<file path="src/rtl/muldiv_ctrl_pkg.sv">
// rtl/muldiv_ctrl_pkg.sv - shared M-extension op codes, FSM states and result helpers
// Contents: md_code_e (funct3 encodings used by EX decode and the divider),
//           md_state_e (controller FSM states), md_special / md_finish helpers.
package muldiv_ctrl_pkg;

    typedef enum logic [2:0] {
        MD_MUL    = 3'd0,
        MD_MULH   = 3'd1,
        MD_MULHSU = 3'd2,
        MD_MULHU  = 3'd3,
        MD_DIV    = 3'd4,
        MD_DIVU   = 3'd5,
        MD_REM    = 3'd6,
        MD_REMU   = 3'd7
    } md_code_e;

    typedef enum logic [1:0] {
        S_IDLE = 2'd0,
        S_CALC = 2'd1,
        S_DONE = 2'd2
    } md_state_e;

    localparam logic [4:0]  LAST_ITER = 5'd31;
    localparam logic [31:0] INT_MIN   = 32'h8000_0000;

    function automatic logic md_is_div(input md_code_e code);
        return code[2];
    endfunction

    // Fixed results for divide-by-zero and signed INT_MIN / -1.
    function automatic logic [31:0] md_special(input md_code_e code,
                                               input logic [31:0] rs1,
                                               input logic div_zero);
        logic [31:0] res;
        if (div_zero)
            res = (code == MD_DIV || code == MD_DIVU) ? 32'hFFFF_FFFF : rs1;
        else
            res = (code == MD_DIV) ? INT_MIN : 32'h0000_0000;
        return res;
    endfunction

    // Applies sign correction to the magnitude result and selects the output word.
    // For divides acc holds {remainder, quotient}; for multiplies the product.
    function automatic logic [31:0] md_finish(input md_code_e code,
                                              input logic neg,
                                              input logic [63:0] acc);
        logic [63:0] prod;
        logic [31:0] quo;
        logic [31:0] rem;
        logic [31:0] res;
        prod = neg ? -acc : acc;
        quo  = neg ? -acc[31:0] : acc[31:0];
        rem  = neg ? -acc[63:32] : acc[63:32];
        case (code)
            MD_MUL:                       res = prod[31:0];
            MD_MULH, MD_MULHSU, MD_MULHU: res = prod[63:32];
            MD_DIV, MD_DIVU:              res = quo;
            default:                      res = rem;
        endcase
        return res;
    endfunction

endpackage

</file>
<file path="src/rtl/muldiv_ctrl_if.sv">
// rtl/muldiv_ctrl_if.sv - EX-stage <-> multiply/divide unit signal bundle
// master (EX side): drives cmd_md_ex, md_code_ex, rs1_sel, rs2_sel, jmp_purge_ma,
//                   rst_pipe, stall; receives md_stall, md_done, md_result.
// slave (muldiv_ctrl): the reverse.
interface muldiv_ctrl_if;
    import muldiv_ctrl_pkg::*;

    logic        cmd_md_ex;
    logic [2:0]  md_code_ex;
    logic [31:0] rs1_sel;
    logic [31:0] rs2_sel;
    logic        jmp_purge_ma;
    logic        rst_pipe;
    logic        stall;
    logic        md_stall;
    logic        md_done;
    logic [31:0] md_result;

    modport master (
        output cmd_md_ex, md_code_ex, rs1_sel, rs2_sel, jmp_purge_ma, rst_pipe, stall,
        input  md_stall, md_done, md_result
    );

    modport slave (
        input  cmd_md_ex, md_code_ex, rs1_sel, rs2_sel, jmp_purge_ma, rst_pipe, stall,
        output md_stall, md_done, md_result
    );
endinterface

</file>
<file path="src/rtl/muldiv_ctrl_md_core.sv">
// rtl/muldiv_ctrl_md_core.sv - 64-bit shift-add multiply / restoring divide datapath
// Ports: clk, rst; load (capture a_mag/b_mag), step (one iteration), is_div (mode),
//        a_mag (multiplier or dividend), b_mag (multiplicand or divisor),
//        acc_nxt (accumulator value after this cycle's update).
module md_core (
    input  logic        clk,
    input  logic        rst,
    input  logic        load,
    input  logic        step,
    input  logic        is_div,
    input  logic [31:0] a_mag,
    input  logic [31:0] b_mag,
    output logic [63:0] acc_nxt
);
    logic [63:0] acc_q, acc_d;
    logic [31:0] b_q, b_d;
    logic [32:0] sum;
    logic [32:0] rem_sh;
    logic [32:0] trial;

    always_comb begin
        acc_d  = acc_q;
        b_d    = b_q;
        sum    = '0;
        rem_sh = '0;
        trial  = '0;
        if (load) begin
            acc_d = {32'h0, a_mag};
            b_d   = b_mag;
        end else if (step) begin
            if (is_div) begin
                // Remainder shifted left with the next dividend bit; can reach 33 bits.
                rem_sh = acc_q[63:31];
                trial  = rem_sh - {1'b0, b_q};
                if (rem_sh >= {1'b0, b_q})
                    acc_d = {trial[31:0], acc_q[30:0], 1'b1};
                else
                    acc_d = {rem_sh[31:0], acc_q[30:0], 1'b0};
            end else begin
                // Add multiplicand into the high half when the low bit is set, then shift right
                // keeping the carry.
                sum   = {1'b0, acc_q[63:32]} + (acc_q[0] ? {1'b0, b_q} : 33'h0);
                acc_d = {sum, acc_q[31:1]};
            end
        end
    end

    always_ff @(posedge clk) begin
        if (rst) begin
            acc_q <= '0;
            b_q   <= '0;
        end else begin
            acc_q <= acc_d;
            b_q   <= b_d;
        end
    end

    assign acc_nxt = acc_d;
endmodule

</file>
<file path="src/rtl/muldiv_ctrl.sv">
// rtl/muldiv_ctrl.sv - RV32M multiply/divide controller with pipeline stall handshake
// Ports: clk, rst (sync, active-high); md (muldiv_ctrl_if.slave) carrying the EX command,
//        operands, purge/flush/stall inputs and md_stall/md_done/md_result outputs.
// Parameter EARLY_OUT: 1 = divide-by-zero and INT_MIN/-1 finish without iterating.
module muldiv_ctrl
    import muldiv_ctrl_pkg::*;
#(
    parameter bit EARLY_OUT = 1'b1
) (
    input  logic          clk,
    input  logic          rst,
    muldiv_ctrl_if.slave  md
);
    md_state_e   state_q, state_d;
    logic [4:0]  cnt_q, cnt_d;
    md_code_e    code_q, code_d;
    logic        neg_q, neg_d;
    logic        spec_q, spec_d;
    logic [31:0] spec_res_q, spec_res_d;
    logic [31:0] result_q, result_d;

    md_code_e    code_in;
    logic        start;
    logic        signed_a, signed_b, a_neg, b_neg;
    logic [31:0] a_mag, b_mag;
    logic        div_zero, div_ovf;
    logic        core_load, core_step;
    logic [63:0] acc_nxt;

    assign code_in  = md_code_e'(md.md_code_ex);
    assign start    = (state_q == S_IDLE) && md.cmd_md_ex && !md.jmp_purge_ma && !md.rst_pipe;
    assign signed_a = (code_in == MD_MULH) || (code_in == MD_MULHSU) ||
                      (code_in == MD_DIV)  || (code_in == MD_REM);
    assign signed_b = (code_in == MD_MULH) || (code_in == MD_DIV) || (code_in == MD_REM);
    assign a_neg    = signed_a && md.rs1_sel[31];
    assign b_neg    = signed_b && md.rs2_sel[31];
    assign a_mag    = a_neg ? -md.rs1_sel : md.rs1_sel;
    assign b_mag    = b_neg ? -md.rs2_sel : md.rs2_sel;
    assign div_zero = md_is_div(code_in) && (md.rs2_sel == 32'h0);
    assign div_ovf  = ((code_in == MD_DIV) || (code_in == MD_REM)) &&
                      (md.rs1_sel == INT_MIN) && (md.rs2_sel == 32'hFFFF_FFFF);

    always_comb begin
        state_d    = state_q;
        cnt_d      = cnt_q;
        code_d     = code_q;
        neg_d      = neg_q;
        spec_d     = spec_q;
        spec_res_d = spec_res_q;
        result_d   = result_q;
        core_load  = 1'b0;
        core_step  = 1'b0;
        case (state_q)
            S_IDLE: begin
                if (start) begin
                    code_d     = code_in;
                    // Remainder takes the dividend's sign; everything else the XOR.
                    neg_d      = (code_in == MD_REM) ? a_neg : (a_neg ^ b_neg);
                    spec_d     = div_zero || div_ovf;
                    spec_res_d = md_special(code_in, md.rs1_sel, div_zero);
                    cnt_d      = 5'd0;
                    core_load  = 1'b1;
                    if ((div_zero || div_ovf) && EARLY_OUT) begin
                        state_d  = S_DONE;
                        result_d = md_special(code_in, md.rs1_sel, div_zero);
                    end else begin
                        state_d = S_CALC;
                    end
                end
            end
            S_CALC: begin
                core_step = 1'b1;
                cnt_d     = cnt_q + 5'd1;
                if (cnt_q == LAST_ITER) begin
                    state_d  = S_DONE;
                    // acc_nxt already includes the final iteration.
                    result_d = spec_q ? spec_res_q : md_finish(code_q, neg_q, acc_nxt);
                end
            end
            S_DONE: begin
                if (!md.stall)
                    state_d = S_IDLE;
            end
            default: state_d = S_IDLE;
        endcase
        if (md.rst_pipe) begin
            state_d   = S_IDLE;
            cnt_d     = 5'd0;
            core_step = 1'b0;
        end
    end

    always_ff @(posedge clk) begin
        if (rst) begin
            state_q    <= S_IDLE;
            cnt_q      <= 5'd0;
            code_q     <= MD_MUL;
            neg_q      <= 1'b0;
            spec_q     <= 1'b0;
            spec_res_q <= 32'h0;
            result_q   <= 32'h0;
        end else begin
            state_q    <= state_d;
            cnt_q      <= cnt_d;
            code_q     <= code_d;
            neg_q      <= neg_d;
            spec_q     <= spec_d;
            spec_res_q <= spec_res_d;
            result_q   <= result_d;
        end
    end

    md_core u_core (
        .clk     (clk),
        .rst     (rst),
        .load    (core_load),
        .step    (core_step),
        .is_div  (md_is_div(code_q)),
        .a_mag   (a_mag),
        .b_mag   (b_mag),
        .acc_nxt (acc_nxt)
    );

    assign md.md_stall  = start || (state_q == S_CALC);
    assign md.md_done   = (state_q == S_DONE);
    assign md.md_result = result_q;
endmodule

</file>
<file path="src/flat_wrapper.sv">
// flat-port wrapper written by rule: the top's interface ports become plain ports
module muldiv_ctrl_flat import muldiv_ctrl_pkg::*;
#(
    parameter bit EARLY_OUT = 1'b1
)
  (clk, rst, md_cmd_md_ex, md_md_code_ex, md_rs1_sel, md_rs2_sel, md_jmp_purge_ma, md_rst_pipe, md_stall, md_md_stall, md_md_done, md_md_result);
  muldiv_ctrl_if md_i ();
  input  logic clk;
  input  logic rst;
  input wire logic [$bits(md_i.cmd_md_ex)-1:0] md_cmd_md_ex;
  input wire logic [$bits(md_i.md_code_ex)-1:0] md_md_code_ex;
  input wire logic [$bits(md_i.rs1_sel)-1:0] md_rs1_sel;
  input wire logic [$bits(md_i.rs2_sel)-1:0] md_rs2_sel;
  input wire logic [$bits(md_i.jmp_purge_ma)-1:0] md_jmp_purge_ma;
  input wire logic [$bits(md_i.rst_pipe)-1:0] md_rst_pipe;
  input wire logic [$bits(md_i.stall)-1:0] md_stall;
  output wire logic [$bits(md_i.md_stall)-1:0] md_md_stall;
  output wire logic [$bits(md_i.md_done)-1:0] md_md_done;
  output wire logic [$bits(md_i.md_result)-1:0] md_md_result;
  assign md_i.cmd_md_ex = md_cmd_md_ex;
  assign md_i.md_code_ex = md_md_code_ex;
  assign md_i.rs1_sel = md_rs1_sel;
  assign md_i.rs2_sel = md_rs2_sel;
  assign md_i.jmp_purge_ma = md_jmp_purge_ma;
  assign md_i.rst_pipe = md_rst_pipe;
  assign md_i.stall = md_stall;
  assign md_md_stall = md_i.md_stall;
  assign md_md_done = md_i.md_done;
  assign md_md_result = md_i.md_result;
  muldiv_ctrl #(.EARLY_OUT(EARLY_OUT)) u_core (.clk(clk), .rst(rst), .md(md_i));
endmodule
</file>
<file path="config.mk">
export PLATFORM = asap7
export DESIGN_NAME = muldiv_ctrl_flat
export DESIGN_NICKNAME = d
export VERILOG_FILES = /design/src/rtl/muldiv_ctrl_pkg.sv /design/src/rtl/muldiv_ctrl_if.sv /design/src/rtl/muldiv_ctrl_md_core.sv /design/src/rtl/muldiv_ctrl.sv /design/src/flat_wrapper.sv
export SDC_FILE = /design/constraint.sdc
export NUM_CORES = 1
export LEC_CHECK = 0
export BUFFER_PORTS_ARGS = -buffer_cell BUFx2_ASAP7_75t_R
export CAP_MARGIN = 20
export CORE_MARGIN = 3
export CORE_UTILIZATION = 53
export CORNER = TC
export DETAILED_ROUTE_END_ITERATION = 6
export MAX_ROUTING_LAYER = M5
export PLACE_DENSITY = 0.73
export SYNTH_ARGS = -nofsm -noshare
export SYNTH_HDL_FRONTEND = slang
export SYNTH_SLANG_ARGS = --single-unit
</file>
<file path="constraint.sdc">
# times in ps, capacitances in fF
create_clock -name clk -period 800 [get_ports clk]
set_input_delay 120 -clock clk [delete_from_list [all_inputs] [get_ports clk]]
set_output_delay 120 -clock clk [all_outputs]
set_load 1 [all_outputs]
</file>
== Word level (Yosys, flattened, before mapping) ==
Cells that the tools add are included.

* Bits in read-only memories: 0
* Memory bits (writable): 0
* Logic and storage cells: 99
* Output and inout bits: 34
* Input port bits: 73
* Flip-flop bits (word level): 172
* Memories kept: 0
* Latch bits: 0

* Add/subtract/negate cells: 8
* $lt $le $gt $ge: 1
* Div/mod/pow operators: 0
* $mul: 0
* Shift-type cells: 0
* Reductions and logical operators: 30
* Bitwise logic cells: 1
* Multiplexer cells: 31
* Equality and inequality tests: 19

{| class="wikitable"
|+ Operators with widths
! kind !! number
|-
| $mux W32 || 12
|-
| $mux W64 || 5
|-
| $neg A32 Y32 || 4
|-
| $pmux W32 S3 || 1
|-
| $eq A32 B32 Y1 const B || 2
|-
| $neg A64 Y64 || 1
|-
| $pmux W32 S2 || 1
|-
| $add A32 B32 Y33 || 1
|-
| $ge A33 B32 Y1 || 1
|-
| $logic_not A32 Y1 || 1
|-
| $sub A32 B32 Y32 || 1
|-
| $eq A3 B3 Y1 const B || 5
|-
| $pmux W5 S2 || 1
|-
| $eq A3 B2 Y1 const B || 3
|-
| $logic_or A1 B1 Y1 || 9
|-
| $logic_and A1 B1 Y1 || 8
|-
| $mux W2 || 4
|-
| $eq A3 B1 Y1 const B || 2
|-
| $ne A2 B1 Y1 const B || 3
|-
| $pmux W2 S3 || 1
|-
| $add A5 B1 Y5 const B || 1
|-
| $eq A5 B5 Y1 const B || 1
|-
| $mux W1 || 5
|-
| $mux W5 || 1
|-
| other kinds (13) || 16
|}

== Logic depth before layout (Yosys ltp) ==
Gate-level depths: netlist (run 1).

* Depth in word-level cells: 13
* Mapped depth: 22
* Mapped depth without buffers: 18

== Hierarchy ==
From an unflattened synthesis (run 1), not the netlist that was laid out.

* Cell total of the unflattened synthesis: 2763
* Area, all modules: 323.166 µm²

{| class="wikitable"
|+ Modules (own cells, without submodules)
! module !! area each (µm²) !! seq. area each (µm²) !! cells an instance !! instances
|-
| md_core || 179.174 || 27.994 || 1533 || 1
|-
| muldiv_ctrl || 143.992 || 22.162 || 1230 || 1
|}

== Worst setup path after synthesis (run 1) ==
OpenSTA, ideal clock, no wires.

* Path kind: flip-flop to flip-flop
* Start point: reg u_core.u_core.acc_q[0]
* End point: reg u_core.result_q[24] (netlist: u_core.md.md_result[24])
* Data required time: 778.4 ps
* Setup time: 21.6 ps
* Setup slack: 23.2 ps
* Arrival: 755.2 ps
* Cell stages (with the launch flop): 23
* Clock period less this slack: 776.8 ps
* Buffers on the path: 5
* Path through: DFFHQNx1 BUFx2 BUFx2 BUFx2 BUFx2 OR2x2 FAx1 OA211x2 AOI211x1 OA31x2 NOR3x1 OA21x2 OA33x2 AO221x1 BUFx2 AND5x1 OA211x2 AND4x1 AND2x2 OR4x1 OA211x2 AO221x1 AOI21x1

* Longest elaborated chain between the ends: 11
* Elaborated cells on any way between the ends: 16
* Classes of those cells: add/sub: 4; mux: 12

{| class="wikitable"
|+ RTL lines
! item !! RTL line !! RTL
|-
| from (decl) || muldiv_ctrl_md_core.sv:15 || <nowiki>logic [63:0] acc_q, acc_d;</nowiki>
|-
| from (signal assigned) || muldiv_ctrl_md_core.sv:50 || <nowiki>acc_q <= '0;</nowiki>
|-
| from (signal assigned) || muldiv_ctrl_md_core.sv:53 || <nowiki>acc_q <= acc_d;</nowiki>
|-
| $mux W32 || muldiv_ctrl_md_core.sv:42 || <nowiki>sum = {1'b0, acc_q[63:32]} + (acc_q[0] ? {1'b0, b_q} : 33'h0);</nowiki>
|-
| $add A32 B32 Y33 || muldiv_ctrl_md_core.sv:42 ||
|-
| $mux W64 || muldiv_ctrl_md_core.sv:31 || <nowiki>if (is_div) begin</nowiki>
|-
| $mux W64 (*) || muldiv_ctrl_md_core.sv:30 || <nowiki>end else if (step) begin</nowiki>
|-
| $mux W64 (*) || muldiv_ctrl_md_core.sv:27 || <nowiki>if (load) begin</nowiki>
|-
| $neg A64 Y64 / $neg A32 Y32 (equally long branches) || muldiv_ctrl_pkg.sv:51, muldiv_ctrl_pkg.sv:53 ||
|-
| $mux W64 / $mux W32 (equally long branches) || muldiv_ctrl_pkg.sv:51, muldiv_ctrl_pkg.sv:53 ||
|-
| $pmux W32 S3 (*) || muldiv_ctrl_pkg.sv:54 || <nowiki>case (code)</nowiki>
|-
| $mux W32 (*) || muldiv_ctrl.sv:77 || <nowiki>result_d = spec_q ? spec_res_q : md_finish(code_q, neg_q, acc_nxt);</nowiki>
|-
| $mux W32 (*) || muldiv_ctrl.sv:74 || <nowiki>if (cnt_q == LAST_ITER) begin</nowiki>
|-
| $pmux W32 S2 (*) || muldiv_ctrl.sv:53 || <nowiki>case (state_q)</nowiki>
|-
| to (signal assigned) || muldiv_ctrl.sv:109 || <nowiki>result_q <= result_d;</nowiki>
|-
| to (decl) || muldiv_ctrl.sv:20 || <nowiki>logic [31:0] result_q, result_d;</nowiki>
|}

Mark *: on every way between the ends. The rest lies on a longest branch, timed or not. The select of a mux whose other input is x is not followed.
A chain may end at the register's enable or synchronous reset.

== Worst setup path after layout (run 1) ==
* Start point: reg u_core.u_core.acc_q[41]
* End point: reg u_core.result_q[9] (netlist: u_core.md.md_result[9])

* Longest elaborated chain between the ends: 11
* Elaborated cells on any way between the ends: 16
* Classes of those cells: add/sub: 4; order compare: 1; mux: 11

{| class="wikitable"
|+ RTL lines
! item !! RTL line !! RTL
|-
| $ge A33 B32 Y1 || muldiv_ctrl_md_core.sv:35 || <nowiki>if (rem_sh >= {1'b0, b_q})</nowiki>
|-
| $mux W64 || muldiv_ctrl_md_core.sv:35 ||
|-
| $mux W64 || muldiv_ctrl_md_core.sv:31 ||
|-
| $mux W64 (*) || muldiv_ctrl_md_core.sv:30 ||
|-
| $mux W64 (*) || muldiv_ctrl_md_core.sv:27 ||
|-
| $neg A64 Y64, or another cell as far along || muldiv_ctrl_pkg.sv:51 || <nowiki>prod = neg ? -acc : acc;</nowiki>
|-
| $mux W64, or another cell as far along || muldiv_ctrl_pkg.sv:51 ||
|-
| $pmux W32 S3 (*) || muldiv_ctrl_pkg.sv:54 ||
|-
| $mux W32 (*) || muldiv_ctrl.sv:77 ||
|-
| $mux W32 (*) || muldiv_ctrl.sv:74 ||
|-
| $pmux W32 S2 (*) || muldiv_ctrl.sv:53 ||
|}

Marks and branches as above.

==> results_tabular.tex, run 1 <==
\begin{tabular}{lr}
\hline
Metric & Value \\
\hline
\multicolumn{2}{l}{\textbf{Synthesis}} \\
Total standard cell area after synthesis & around 290 um2 \\
Instance count of the mapped netlist & 2484 \\
Mean instance size in the synthesized netlist & $\sim$0.12 um2 \\
Seq/Total Area, Yosys & 0.173 \\
Synth unique cells & 38 \\
Leading post-synthesis cells by cell area & DFFHQNx1\_ASAP7\_75t\_R, XNOR2x2\_ASAP7\_75t\_R, AO21x1\_ASAP7\_75t\_R, OA211x2\_ASAP7\_75t\_R, OA21x2\_ASAP7\_75t\_R \\
Cell type with the highest aggregate area in the netlist & DFFHQNx1\_ASAP7\_75t\_R \\
Area share of the largest cell type after synthesis & 0.173 \\
Yosys warning count & 1 \\
Net count of the mapped netlist & $\sim$2600 \\
Total of flip-flops plus latches after synthesis & around 170 \\
\multicolumn{2}{l}{\textbf{STA}} \\
Setup repair after global routing missed its margin & no \\
Count of final max-slew check failures & 0 \\
Setup TNS Final & 0 ps \\
Highest achievable clock rate & 1340 MHz \\
Worst Clk Skew & $\sim$14 ps \\
Period minus WS final & about 750 ps \\
Period utilization & 0.934 \\
Slew HR & 0.381 \\
Post-route worst setup slack & $\sim$53 ps \\
Transition time of the tightest slew-check pin & $\sim$200 ps \\
Hold violation total from the final report & 0 \\
Smallest hold slack & roughly 58 ps \\
Final Setup Violations & 0 \\
\multicolumn{2}{l}{\textbf{Cells and area}} \\
Net total in the final layout & $\sim$2600 \\
Footprint of the multi-input gates & about 220 um2 \\
Most frequent cells in the layout & AO21x1\_ASAP7\_75t\_R, AND2x2\_ASAP7\_75t\_R, DFFHQNx1\_ASAP7\_75t\_R \\
Fill cell count & between 2000 and 3000 \\
Commonest non-fill, non-tap cell in the layout & AO21x1\_ASAP7\_75t\_R \\
Fraction of final layout cells with drive strength greater than 1 & 0.433 \\
Sequential cell area & between 50 and 60 um2 \\
Synthesis-to-finish area growth & 4.90\% \\
Inserted Diodes & 0 \\
\multicolumn{2}{l}{\textbf{Clock tree}} \\
Count of instances resized after the clock tree is built & 0 \\
TritonCTS clock tree & built \\
Clock tree buffer depth & 2 \\
Clock sinks & 172 \\
Root buf cell & BUFx8\_ASAP7\_75t\_R \\
Cts hold-fix bufs & 0 \\
Clk Latency, worst-skew pair & $\sim$90 ps \\
H-Tree Depth & 4 \\
Number of buffers inserted during clock tree synthesis & 17 \\
Setup Fix Bufs, Post-CTS & 0 \\
Clock-pin transition on the worst setup and hold timing paths & around 16 ps \\
\multicolumn{2}{l}{\textbf{Placed design}} \\
Port Buffers & 106 \\
Place WS & 9.30 ps \\
Final RePlAce weighted congestion & between 0.7 and 0.8 \\
Hpwl dp & approximately 6500 um \\
\multicolumn{2}{l}{\textbf{GRT}} \\
GRT Util Overall & 0.146 \\
Residual overflow from global routing & 0 \\
Maximum number of pins on one net before global-route repair & 63 \\
Vias in the first global route & about 21000 \\
Wire length of the first global-routing pass & 12300 um \\
\multicolumn{2}{l}{\textbf{Floorplanning}} \\
Number of placement rows & 85 \\
Effective utilization at floorplan & 0.542 \\
Die height & between 20 and 30 um \\
Number of primary I/O pins & between 100 and 150 \\
Floorplan die area & between 800 and 900 um2 \\
Chip Width & between 20 and 30 um \\
Floorplan Core Area & $\sim$540 um2 \\
\multicolumn{2}{l}{\textbf{Worst hold path}} \\
Hold Crit Class & reg -> reg \\
Hold Path Depth & 1 \\
Hold path start & u\_core.md.md\_result[9] \\
Endpoint of the worst hold path & u\_core.md.md\_result[9] \\
\multicolumn{2}{l}{\textbf{Flow run}} \\
Number of violations of the max-capacitance limit & 0 \\
\multicolumn{2}{l}{\textbf{Critical path}} \\
Slack of the worst reg-to-reg path & roughly 53 ps \\
Depth of the worst register-to-register path & 17 \\
Critical path launch point & u\_core.u\_core.acc\_q[41] \\
CP top delay family & compound AO/OA/AOI/OAI gates \\
Setup crit end kind & register \\
Arr. time, crit path & 813 ps \\
Max FO, Critical Path & 11 \\
Standard cell with the maximum stage delay on the critical path & DFFHQNx1\_ASAP7\_75t\_R \\
Critical Path Source Type & register \\
Required time of the critical path & slightly below 900 ps \\
Endpoint of the lowest-slack register-to-register path & u\_core.md.md\_result[9] \\
Worst setup path category & reg -> reg \\
CP cell instances & INVx1 -> AO22x1 -> AO32x1 -> AO22x1 -> OA31x2 -> OA21x2 -> AO221x1 -> AOI22x1 -> AND4x1 -> BUFx3 -> AND3x1 -> AO21x1 -> AOI221x1 -> AO21x1 -> AO221x1 -> OA211x2 -> AOI211x1 \\
Maximum cell stage delay along the critical path & 88 ps \\
Count of buffer and inverter cells on the critical path & 2 \\
RR Startpoint & u\_core.u\_core.acc\_q[41] \\
\multicolumn{2}{l}{\textbf{Routing}} \\
\# DRC & 0 \\
Via count of the routed design & about 24000 \\
Wire length on M2 & slightly above 3000 um \\
M4 wire len & roughly 1200 um \\
Number of DRC markers after the initial detailed-route iteration & 724 \\
Average wire per standard cell & $\sim$3.1 um \\
Number of antenna-violating nets in the routed design & 0 \\
Total iterations of the first detailed-routing run & 5 \\
Routed wire length on M3 & 3890 um \\
Via density per instance & slightly above 9 \\
WL final & 8360 um \\
\multicolumn{2}{l}{\textbf{Pwr}} \\
Static leakage & 302 nW \\
Maximum resistive drop on vdd & approximately 1.4 mV \\
Power per cell area & a little under 3000 mW/mm2 \\
\multicolumn{2}{l}{\textbf{Status}} \\
Status & finished clean \\
\hline
\end{tabular}
## cell families after synthesis
group	after synthesis	synth area share
xor+xnor	191	0.106
buf+inv	343	0.0720
flops	172	0.173
compound gates	852	0.353
simple gates	896	0.282
fa+ha+maj	30	0.0141
## how the worst max path moves through the flow
stage,depth (start not counted),slack (ps),to
final,17,53,u_core.md.md_result[9]
after global routing,17,39,u_core.md.md_result[9]
after CTS,17,72,u_core.md.md_result[9]
after detailed placement,15,9,u_core.md.md_result[14]
after global placement,15,18,u_core.md.md_result[14]
after floorplan,22,23,u_core.md.md_result[24]
## cells in the mapped netlist
library cell,n
AO32x1_ASAP7_75t_R,20
AO21x1_ASAP7_75t_R,215
AOI22x1_ASAP7_75t_R,8
AO221x1_ASAP7_75t_R,42
AO22x1_ASAP7_75t_R,21
NAND2x1_ASAP7_75t_R,113
OA31x2_ASAP7_75t_R,26
OA33x2_ASAP7_75t_R,4
AOI21x1_ASAP7_75t_R,49
OA21x2_ASAP7_75t_R,165
NOR3x1_ASAP7_75t_R,12
NAND3x1_ASAP7_75t_R,6
OA222x2_ASAP7_75t_R,2
AND5x1_ASAP7_75t_R,13
AOI221x1_ASAP7_75t_R,9
MAJx2_ASAP7_75t_R,28
BUFx3_ASAP7_75t_R,4
OAI21x1_ASAP7_75t_R,54
OA22x2_ASAP7_75t_R,4
AO211x2_ASAP7_75t_R,7
AO31x2_ASAP7_75t_R,25
XOR2x2_ASAP7_75t_R,39
XNOR2x2_ASAP7_75t_R,152
DFFHQNx1_ASAP7_75t_R,172
OAI22x1_ASAP7_75t_R,5
AND4x1_ASAP7_75t_R,60
OR3x1_ASAP7_75t_R,116
BUFx2_ASAP7_75t_R,196
AOI211x1_ASAP7_75t_R,42
OR5x1_ASAP7_75t_R,12
OR4x1_ASAP7_75t_R,38
OA211x2_ASAP7_75t_R,154
INVx1_ASAP7_75t_R,143
FAx1_ASAP7_75t_R,2
AND2x2_ASAP7_75t_R,179
NOR2x1_ASAP7_75t_R,155
AND3x1_ASAP7_75t_R,110
OR2x2_ASAP7_75t_R,82
## routing by layer
layer / part of all wire / GRT usage / up-vias
M1: - / - / 8951
M2: 0.37 / 0.264 / 13400
M3: 0.47 / 0.219 / 1838
M4: 0.14 / 0.0406 / 170
M5: 0.026 / 0.0210 / 0
M6: 0 / - / 0
M7: 0 / - / -
## sequential cells by signal, summed over array words and instances (netlist names)
| name | count |
|---|---|
| u_core.u_core.acc_q | 64 |
| u_core.cnt_q | 5 |
| u_core.state_q | 2 |
| u_core.spec_q | 1 |
| u_core.u_core.b_q | 32 |
| u_core.md.md_result | 32 |
| u_core.neg_q | 1 |
| u_core.spec_res_q | 32 |
| u_core.code_q | 3 |
## where the power goes
part           switching (mW)  internal [mW]
clock                   0.141          0.174
combinational           0.151          0.142
sequential             0.0119          0.266
## layout make-up
cell class	instances	area share
Sequential cell	172	0.165
Timing Repair Buffer	175	0.0470
Clock buffer	19	0.0195
Tap cell	170	0.0163
Inverter	143	0.0206
Multi-Input combinational cell	1969	0.720
Clock inverter	13	0.0117
## stage by stage
step	total power, mW	utilization	area (um2)	std cells
2_1_floorplan	0.528	-	290	2484
3_3_place_gp	0.572	0.551	295	2629
3_5_place_dp	0.575	0.551	295	2629
4_1_cts	0.882	0.569	304	2661
5_1_grt	0.905	0.569	304	2661
6_report	0.887	0.569	304	2661
Power figures use the tool's default switching activity.
==> inputs of run 2 (changes only) <==
Settings changed: CORE_UTILIZATION 53 to 57, PLACE_DENSITY 0.73 to 0.78.
==> run 2 against run 1 <==
  * Non-clock buffer count shrank 12
  * Sequential share of layout area grew 0.12 points
  * Clock-buffer cell count is the same
  * Global-route usage grew 0.60 points
  * First-iteration DRC count grew 1.1%
  * Via count grew 0.80%
  * Clock power shrank 7.6%
  * Register-to-register slack lost 15 ps
  * Worst hold slack lost 11 ps
  * Core utilization grew 3.8 points
  * Die area shrank 5.6%
  * Largest power group is now combinational logic
==> results_tabular.tex, run 2 (same netlist as run 1, synthesis figures left out) <==
\begin{tabular}{lr}
\hline
Metric & Value \\
\hline
\multicolumn{2}{l}{\textbf{STA}} \\
Hold violation total from the final report & 0 \\
Final Setup Violations & 0 \\
Slew HR & 0.207 \\
Count of final max-slew check failures & 0 \\
Transition time of the tightest slew-check pin & roughly 250 ps \\
Smallest hold slack & 47.3 ps \\
Setup repair after global routing missed its margin & no \\
Period minus WS final & 762 ps \\
Highest achievable clock rate & 1310 MHz \\
Worst Clk Skew & 10.7 ps \\
Setup TNS Final & 0 ps \\
Period utilization & 0.952 \\
\multicolumn{2}{l}{\textbf{Flow run}} \\
Number of violations of the max-capacitance limit & 0 \\
\multicolumn{2}{l}{\textbf{Floorplanning}} \\
Floorplan Core Area & around 500 um2 \\
Die height & 28.6 um \\
Floorplan die area & 816 um2 \\
Effective utilization at floorplan & 0.582 \\
Number of placement rows & 82 \\
Chip Width & about 29 um \\
Number of primary I/O pins & 107 \\
\multicolumn{2}{l}{\textbf{Placed design}} \\
Port Buffers & around 110 \\
Hpwl dp & 6480 um \\
Placement Cell Area & slightly below 300 um2 \\
Final RePlAce weighted congestion & around 0.74 \\
\multicolumn{2}{l}{\textbf{Pwr}} \\
Static leakage & $\sim$300 nW \\
Total power of the final layout & 0.863 mW \\
Maximum resistive drop on vdd & about 1.6 mV \\
Power per cell area & 2850 mW/mm2 \\
\multicolumn{2}{l}{\textbf{Critical path}} \\
Count of buffer and inverter cells on the critical path & 3 \\
CP cell instances & INVx1 -> OR5x1 -> BUFx6f -> BUFx6f -> OA211x2 -> OR3x1 -> AND3x1 -> AND3x1 -> AO21x1 -> OR2x2 -> AND3x1 -> OR3x1 -> AO221x1 -> OA211x2 -> AOI211x1 \\
Worst setup path category & reg -> reg \\
Arr. time, crit path & approximately 800 ps \\
Required time of the critical path & approximately 860 ps \\
Max FO, Critical Path & 64 \\
CP top delay family & simple AND/OR/NAND/NOR gates \\
Maximum cell stage delay along the critical path & between 80 and 90 ps \\
Critical Path Source Type & register \\
Cell repeated most along the worst path & AND3x1\_ASAP7\_75t\_R \\
Setup crit end kind & register \\
Standard cell with the maximum stage delay on the critical path & DFFHQNx1\_ASAP7\_75t\_R \\
\multicolumn{2}{l}{\textbf{Cells and area}} \\
Net total in the final layout & about 2500 \\
Biggest register & u\_core.u\_core.acc\_q \\
Synthesis-to-finish area growth & 4.17\% \\
Commonest non-fill, non-tap cell in the layout & AO21x1\_ASAP7\_75t\_R \\
Most frequent cells in the layout & AO21x1\_ASAP7\_75t\_R, AND2x2\_ASAP7\_75t\_R, DFFHQNx1\_ASAP7\_75t\_R \\
Final design instance area without fill & a little over 300 um2 \\
Inserted Diodes & 0 \\
Number of flip-flops in the largest register & 64 \\
Fraction of final layout cells with drive strength greater than 1 & 0.430 \\
\multicolumn{2}{l}{\textbf{Clock tree}} \\
TritonCTS clock tree & built \\
Clock sinks & 172 \\
Clock tree buffer depth & 2 \\
Cts hold-fix bufs & 0 \\
Count of instances resized after the clock tree is built & 0 \\
H-Tree Depth & 4 \\
Number of buffers inserted during clock tree synthesis & 17 \\
Clock-pin transition on the worst setup and hold timing paths & $\sim$17 ps \\
Clk Latency, worst-skew pair & roughly 87 ps \\
Root buf cell & BUFx8\_ASAP7\_75t\_R \\
Setup Fix Bufs, Post-CTS & 0 \\
\multicolumn{2}{l}{\textbf{Routing}} \\
Wire length on M2 & $\sim$2900 um \\
Number of DRC markers after the initial detailed-route iteration & 732 \\
Routed wire length on M3 & between 3000 and 4000 um \\
WL final & 8320 um \\
Via density per instance & between 9 and 10 \\
Average wire per standard cell & around 3.1 um \\
Via count of the routed design & roughly 25000 \\
Total iterations of the first detailed-routing run & 4 \\
Number of antenna-violating nets in the routed design & 0 \\
M4 wire len & roughly 1300 um \\
\# DRC & 0 \\
\multicolumn{2}{l}{\textbf{GRT}} \\
Maximum number of pins on one net before global-route repair & between 70 and 80 \\
Wire length of the first global-routing pass & approximately 12000 um \\
GRT Util Overall & 0.152 \\
Residual overflow from global routing & 0 \\
Vias in the first global route & around 21000 \\
\multicolumn{2}{l}{\textbf{Status}} \\
Status & finished clean \\
\multicolumn{2}{l}{\textbf{Worst hold path}} \\
Hold Crit Class & in -> reg \\
\hline
\end{tabular}
run 2: final cells by class:
type	instances	area [um2]
Clock inverter	12	2.87
Tap cell	164	4.78
Multi-Input combinational cell	1969	219
Fill cell	2628	196
Clock buffer	19	5.63
Inverter	143	6.28
Timing Repair Buffer	163	13.4
Sequential cell	172	50.2
run 2: final timing paths:
kind	startpoint	end	slack, ps	cells past startpoint
worst max register to register	u_core.state_q[1]	u_core.md.md_result[12]	38	15
worst min register to register	u_core.md.md_result[6]	u_core.md.md_result[6]	58	1
worst min-delay path	rst	u_core.cnt_q[0]	47	2
worst max-delay path	u_core.state_q[1]	u_core.md.md_result[12]	38	15
run 2: metal layers:
layer  vias up  GRT usage  part of all wire
M1        8926          -                 -
M2       13300      0.271              0.35
M3        2117      0.224              0.46
M4         212     0.0464              0.16
M5           0     0.0265             0.031
M6           0          -                 0
M7           -          -                 0
run 2: where the power goes:
group / internal (mW) / switching, mW / total, mW
Sequential: 0.267 / 0.0118 / 0.278
Combinational: 0.141 / 0.152 / 0.293
Clock: 0.160 / 0.131 / 0.291
Total: 0.568 / 0.295 / 0.863
run 2: through the flow:
stage	utilization	cells	setup slack [ps]
after global routing	0.606	2642	31.2
after floorplan	-	2484	23.2
after global placement	0.589	2611	19.7
final	0.606	2642	38.1
after detailed placement	0.589	2611	16.8
after CTS	0.606	2642	60.8
==> inputs of run 3 (changes only) <==
Settings changed: CORE_ASPECT_RATIO set to 0.5, PLACE_DENSITY 0.78 to 0.79.
==> run 3 against run 2 <==
  * Total power up 1.8%
  * Largest cell class unchanged
  * Via count up 3.6%
  * Worst hold slack better by 11 ps
  * Sequential share of layout area down 0.053 points
  * Global-route usage down 0.16 points
==> results_tabular.tex, run 3 (same netlist as run 1, synthesis figures left out) <==
\begin{tabular}{lr}
\hline
Metric & Value \\
\hline
\multicolumn{2}{l}{\textbf{Status}} \\
Status & finished clean \\
\multicolumn{2}{l}{\textbf{Clock tree}} \\
Cts hold-fix bufs & 0 \\
Number of buffers inserted during clock tree synthesis & 17 \\
Clock sinks & $\sim$170 \\
TritonCTS clock tree & built \\
H-Tree Depth & 4 \\
Root buf cell & BUFx8\_ASAP7\_75t\_R \\
Clk Latency, worst-skew pair & around 87 ps \\
Clock-pin transition on the worst setup and hold timing paths & $\sim$16 ps \\
Setup Fix Bufs, Post-CTS & 0 \\
Count of instances resized after the clock tree is built & 0 \\
Clock tree buffer depth & 2 \\
\multicolumn{2}{l}{\textbf{Cells and area}} \\
Number of flip-flops in the largest register & between 60 and 70 \\
Commonest non-fill, non-tap cell in the layout & AO21x1\_ASAP7\_75t\_R \\
Most frequent cells in the layout & AO21x1\_ASAP7\_75t\_R, AND2x2\_ASAP7\_75t\_R, DFFHQNx1\_ASAP7\_75t\_R \\
Net total in the final layout & 2549 \\
Fraction of final layout cells with drive strength greater than 1 & 0.432 \\
Inserted Diodes & 0 \\
Synthesis-to-finish area growth & 4.50\% \\
Post-route non-filler standard cell count & roughly 2600 \\
Final core occ & 0.608 \\
Biggest register & u\_core.u\_core.acc\_q \\
\multicolumn{2}{l}{\textbf{Routing}} \\
Total iterations of the first detailed-routing run & 4 \\
Wire length on M2 & 2780 um \\
M4 wire len & $\sim$1300 um \\
Routed wire length on M3 & just over 4000 um \\
Number of antenna-violating nets in the routed design & 0 \\
\# DRC & 0 \\
Via density per instance & around 9.6 \\
Number of DRC markers after the initial detailed-route iteration & 669 \\
Average wire per standard cell & 3.22 um \\
WL final & $\sim$8500 um \\
Via count of the routed design & around 25000 \\
\multicolumn{2}{l}{\textbf{Pwr}} \\
Switching share of total power & 0.354 \\
Part of the power in combinational logic & 0.335 \\
Sequential fraction of design power & 0.316 \\
Power Internal & 0.567 mW \\
Static leakage & 302 nW \\
Net Switching & between 0.3 and 0.4 mW \\
Maximum resistive drop on vdd & 2.17 mV \\
Total power of the final layout & 0.878 mW \\
Power per cell area & about 2900 mW/mm2 \\
Clk network pwr share & 0.349 \\
\multicolumn{2}{l}{\textbf{Critical path}} \\
Setup crit end kind & register \\
Maximum cell stage delay along the critical path & $\sim$79 ps \\
Arr. time, crit path & roughly 830 ps \\
Cell repeated most along the worst path & AO221x1\_ASAP7\_75t\_R \\
Worst setup path category & reg -> reg \\
Max FO, Critical Path & 60 \\
CP top delay family & compound AO/OA/AOI/OAI gates \\
Standard cell with the maximum stage delay on the critical path & DFFHQNx2\_ASAP7\_75t\_R \\
Crit path depth & 17 \\
CP cell instances & BUFx10 -> OR3x1 -> NAND2x1 -> OA31x2 -> OAI22x1 -> AO221x1 -> OA21x2 -> OA33x2 -> AO221x1 -> AND5x1 -> OA211x2 -> AND4x1 -> AND2x2 -> OR4x1 -> OA211x2 -> AO221x1 -> AOI21x1 \\
Required time of the critical path & around 860 ps \\
Count of buffer and inverter cells on the critical path & 1 \\
Slack of the worst reg-to-reg path & approximately 33 ps \\
Critical Path Source Type & register \\
Depth of the worst register-to-register path & 17 \\
\multicolumn{2}{l}{\textbf{STA}} \\
Count of final max-slew check failures & 0 \\
Setup repair after global routing missed its margin & no \\
Period utilization & 0.959 \\
Slew HR & 0.226 \\
Smallest hold slack & about 58 ps \\
Highest achievable clock rate & approximately 1300 MHz \\
Hold violation total from the final report & 0 \\
Period minus WS final & about 770 ps \\
Final Setup Violations & 0 \\
Transition time of the tightest slew-check pin & roughly 250 ps \\
Worst Clk Skew & a little over 10 ps \\
Setup TNS Final & 0 ps \\
\multicolumn{2}{l}{\textbf{Floorplanning}} \\
Number of primary I/O pins & 107 \\
Chip Width & about 38 um \\
Effective utilization at floorplan & 0.582 \\
Floorplan Core Area & around 500 um2 \\
Floorplan die area & between 800 and 900 um2 \\
Number of placement rows & between 50 and 60 \\
Die height & 22.0 um \\
\multicolumn{2}{l}{\textbf{GRT}} \\
Maximum number of pins on one net before global-route repair & 74 \\
GRT Util Overall & 0.150 \\
Wire length of the first global-routing pass & between 10000 and 15000 um \\
Residual overflow from global routing & 0 \\
Vias in the first global route & 21100 \\
\multicolumn{2}{l}{\textbf{Placed design}} \\
Number of placed instances, taps included & approximately 2600 \\
Port Buffers & about 110 \\
Hpwl dp & between 6000 and 7000 um \\
Final RePlAce weighted congestion & between 0.7 and 0.8 \\
\multicolumn{2}{l}{\textbf{Flow run}} \\
Number of violations of the max-capacitance limit & 0 \\
\multicolumn{2}{l}{\textbf{Worst hold path}} \\
Hold Crit Class & reg -> reg \\
Hold Path Depth & 1 \\
\hline
\end{tabular}
run 3: cell count changes in the layout (fill, tap and decap cells not counted), sizes merged:
cell     delta
BUF         +6
CKINVDC     +2
INV         +1
run 3: area by class of cell:
class | instances | area [um2]
clock buffer | 17 | 5.31
inverter | 143 | 6.28
clock inverter | 15 | 3.88
timing repair buffer | 171 | 14.2
sequential | 172 | 50.2
tap | 146 | 4.26
multi-input combinational | 1969 | 219
fill | 2622 | 196
run 3: metal layers:
metal | vias up | track usage | part of all wire
M1 | 8943 | - | -
M2 | 13800 | 0.266 | 0.33
M3 | 2441 | 0.239 | 0.48
M4 | 242 | 0.0284 | 0.15
M5 | 0 | 0.0245 | 0.034
M6 | 0 | - | 0
M7 | - | - | 0
run 3: path summary, 6_finish.rpt:
kind | to | startpoint
worst max register to register | u_core.md.md_result[24] | u_core.u_core.acc_q[0]
worst min register to register | u_core.md.md_result[25] | u_core.md.md_result[25]
worst max-delay path | u_core.md.md_result[24] | u_core.u_core.acc_q[0]
worst min-delay path | u_core.md.md_result[25] | u_core.md.md_result[25]
run 3: per-stage QoR:
stage	area, um2	setup WS, ps
6_report	303	33.2
5_1_grt	303	29.4
4_1_cts	303	56.7
3_5_place_dp	294	12.9
3_3_place_gp	294	18.3
2_1_floorplan	290	23.2
run 3: power groups by stage:
stage	combinational, mW	clock, mW	sequential (mW)
after floorplan	0.249	0	0.279
after global placement	0.285	0	0.286
after detailed placement	0.287	0	0.286
after CTS	0.288	0.305	0.278
after global routing	0.300	0.312	0.278
final	0.294	0.307	0.278
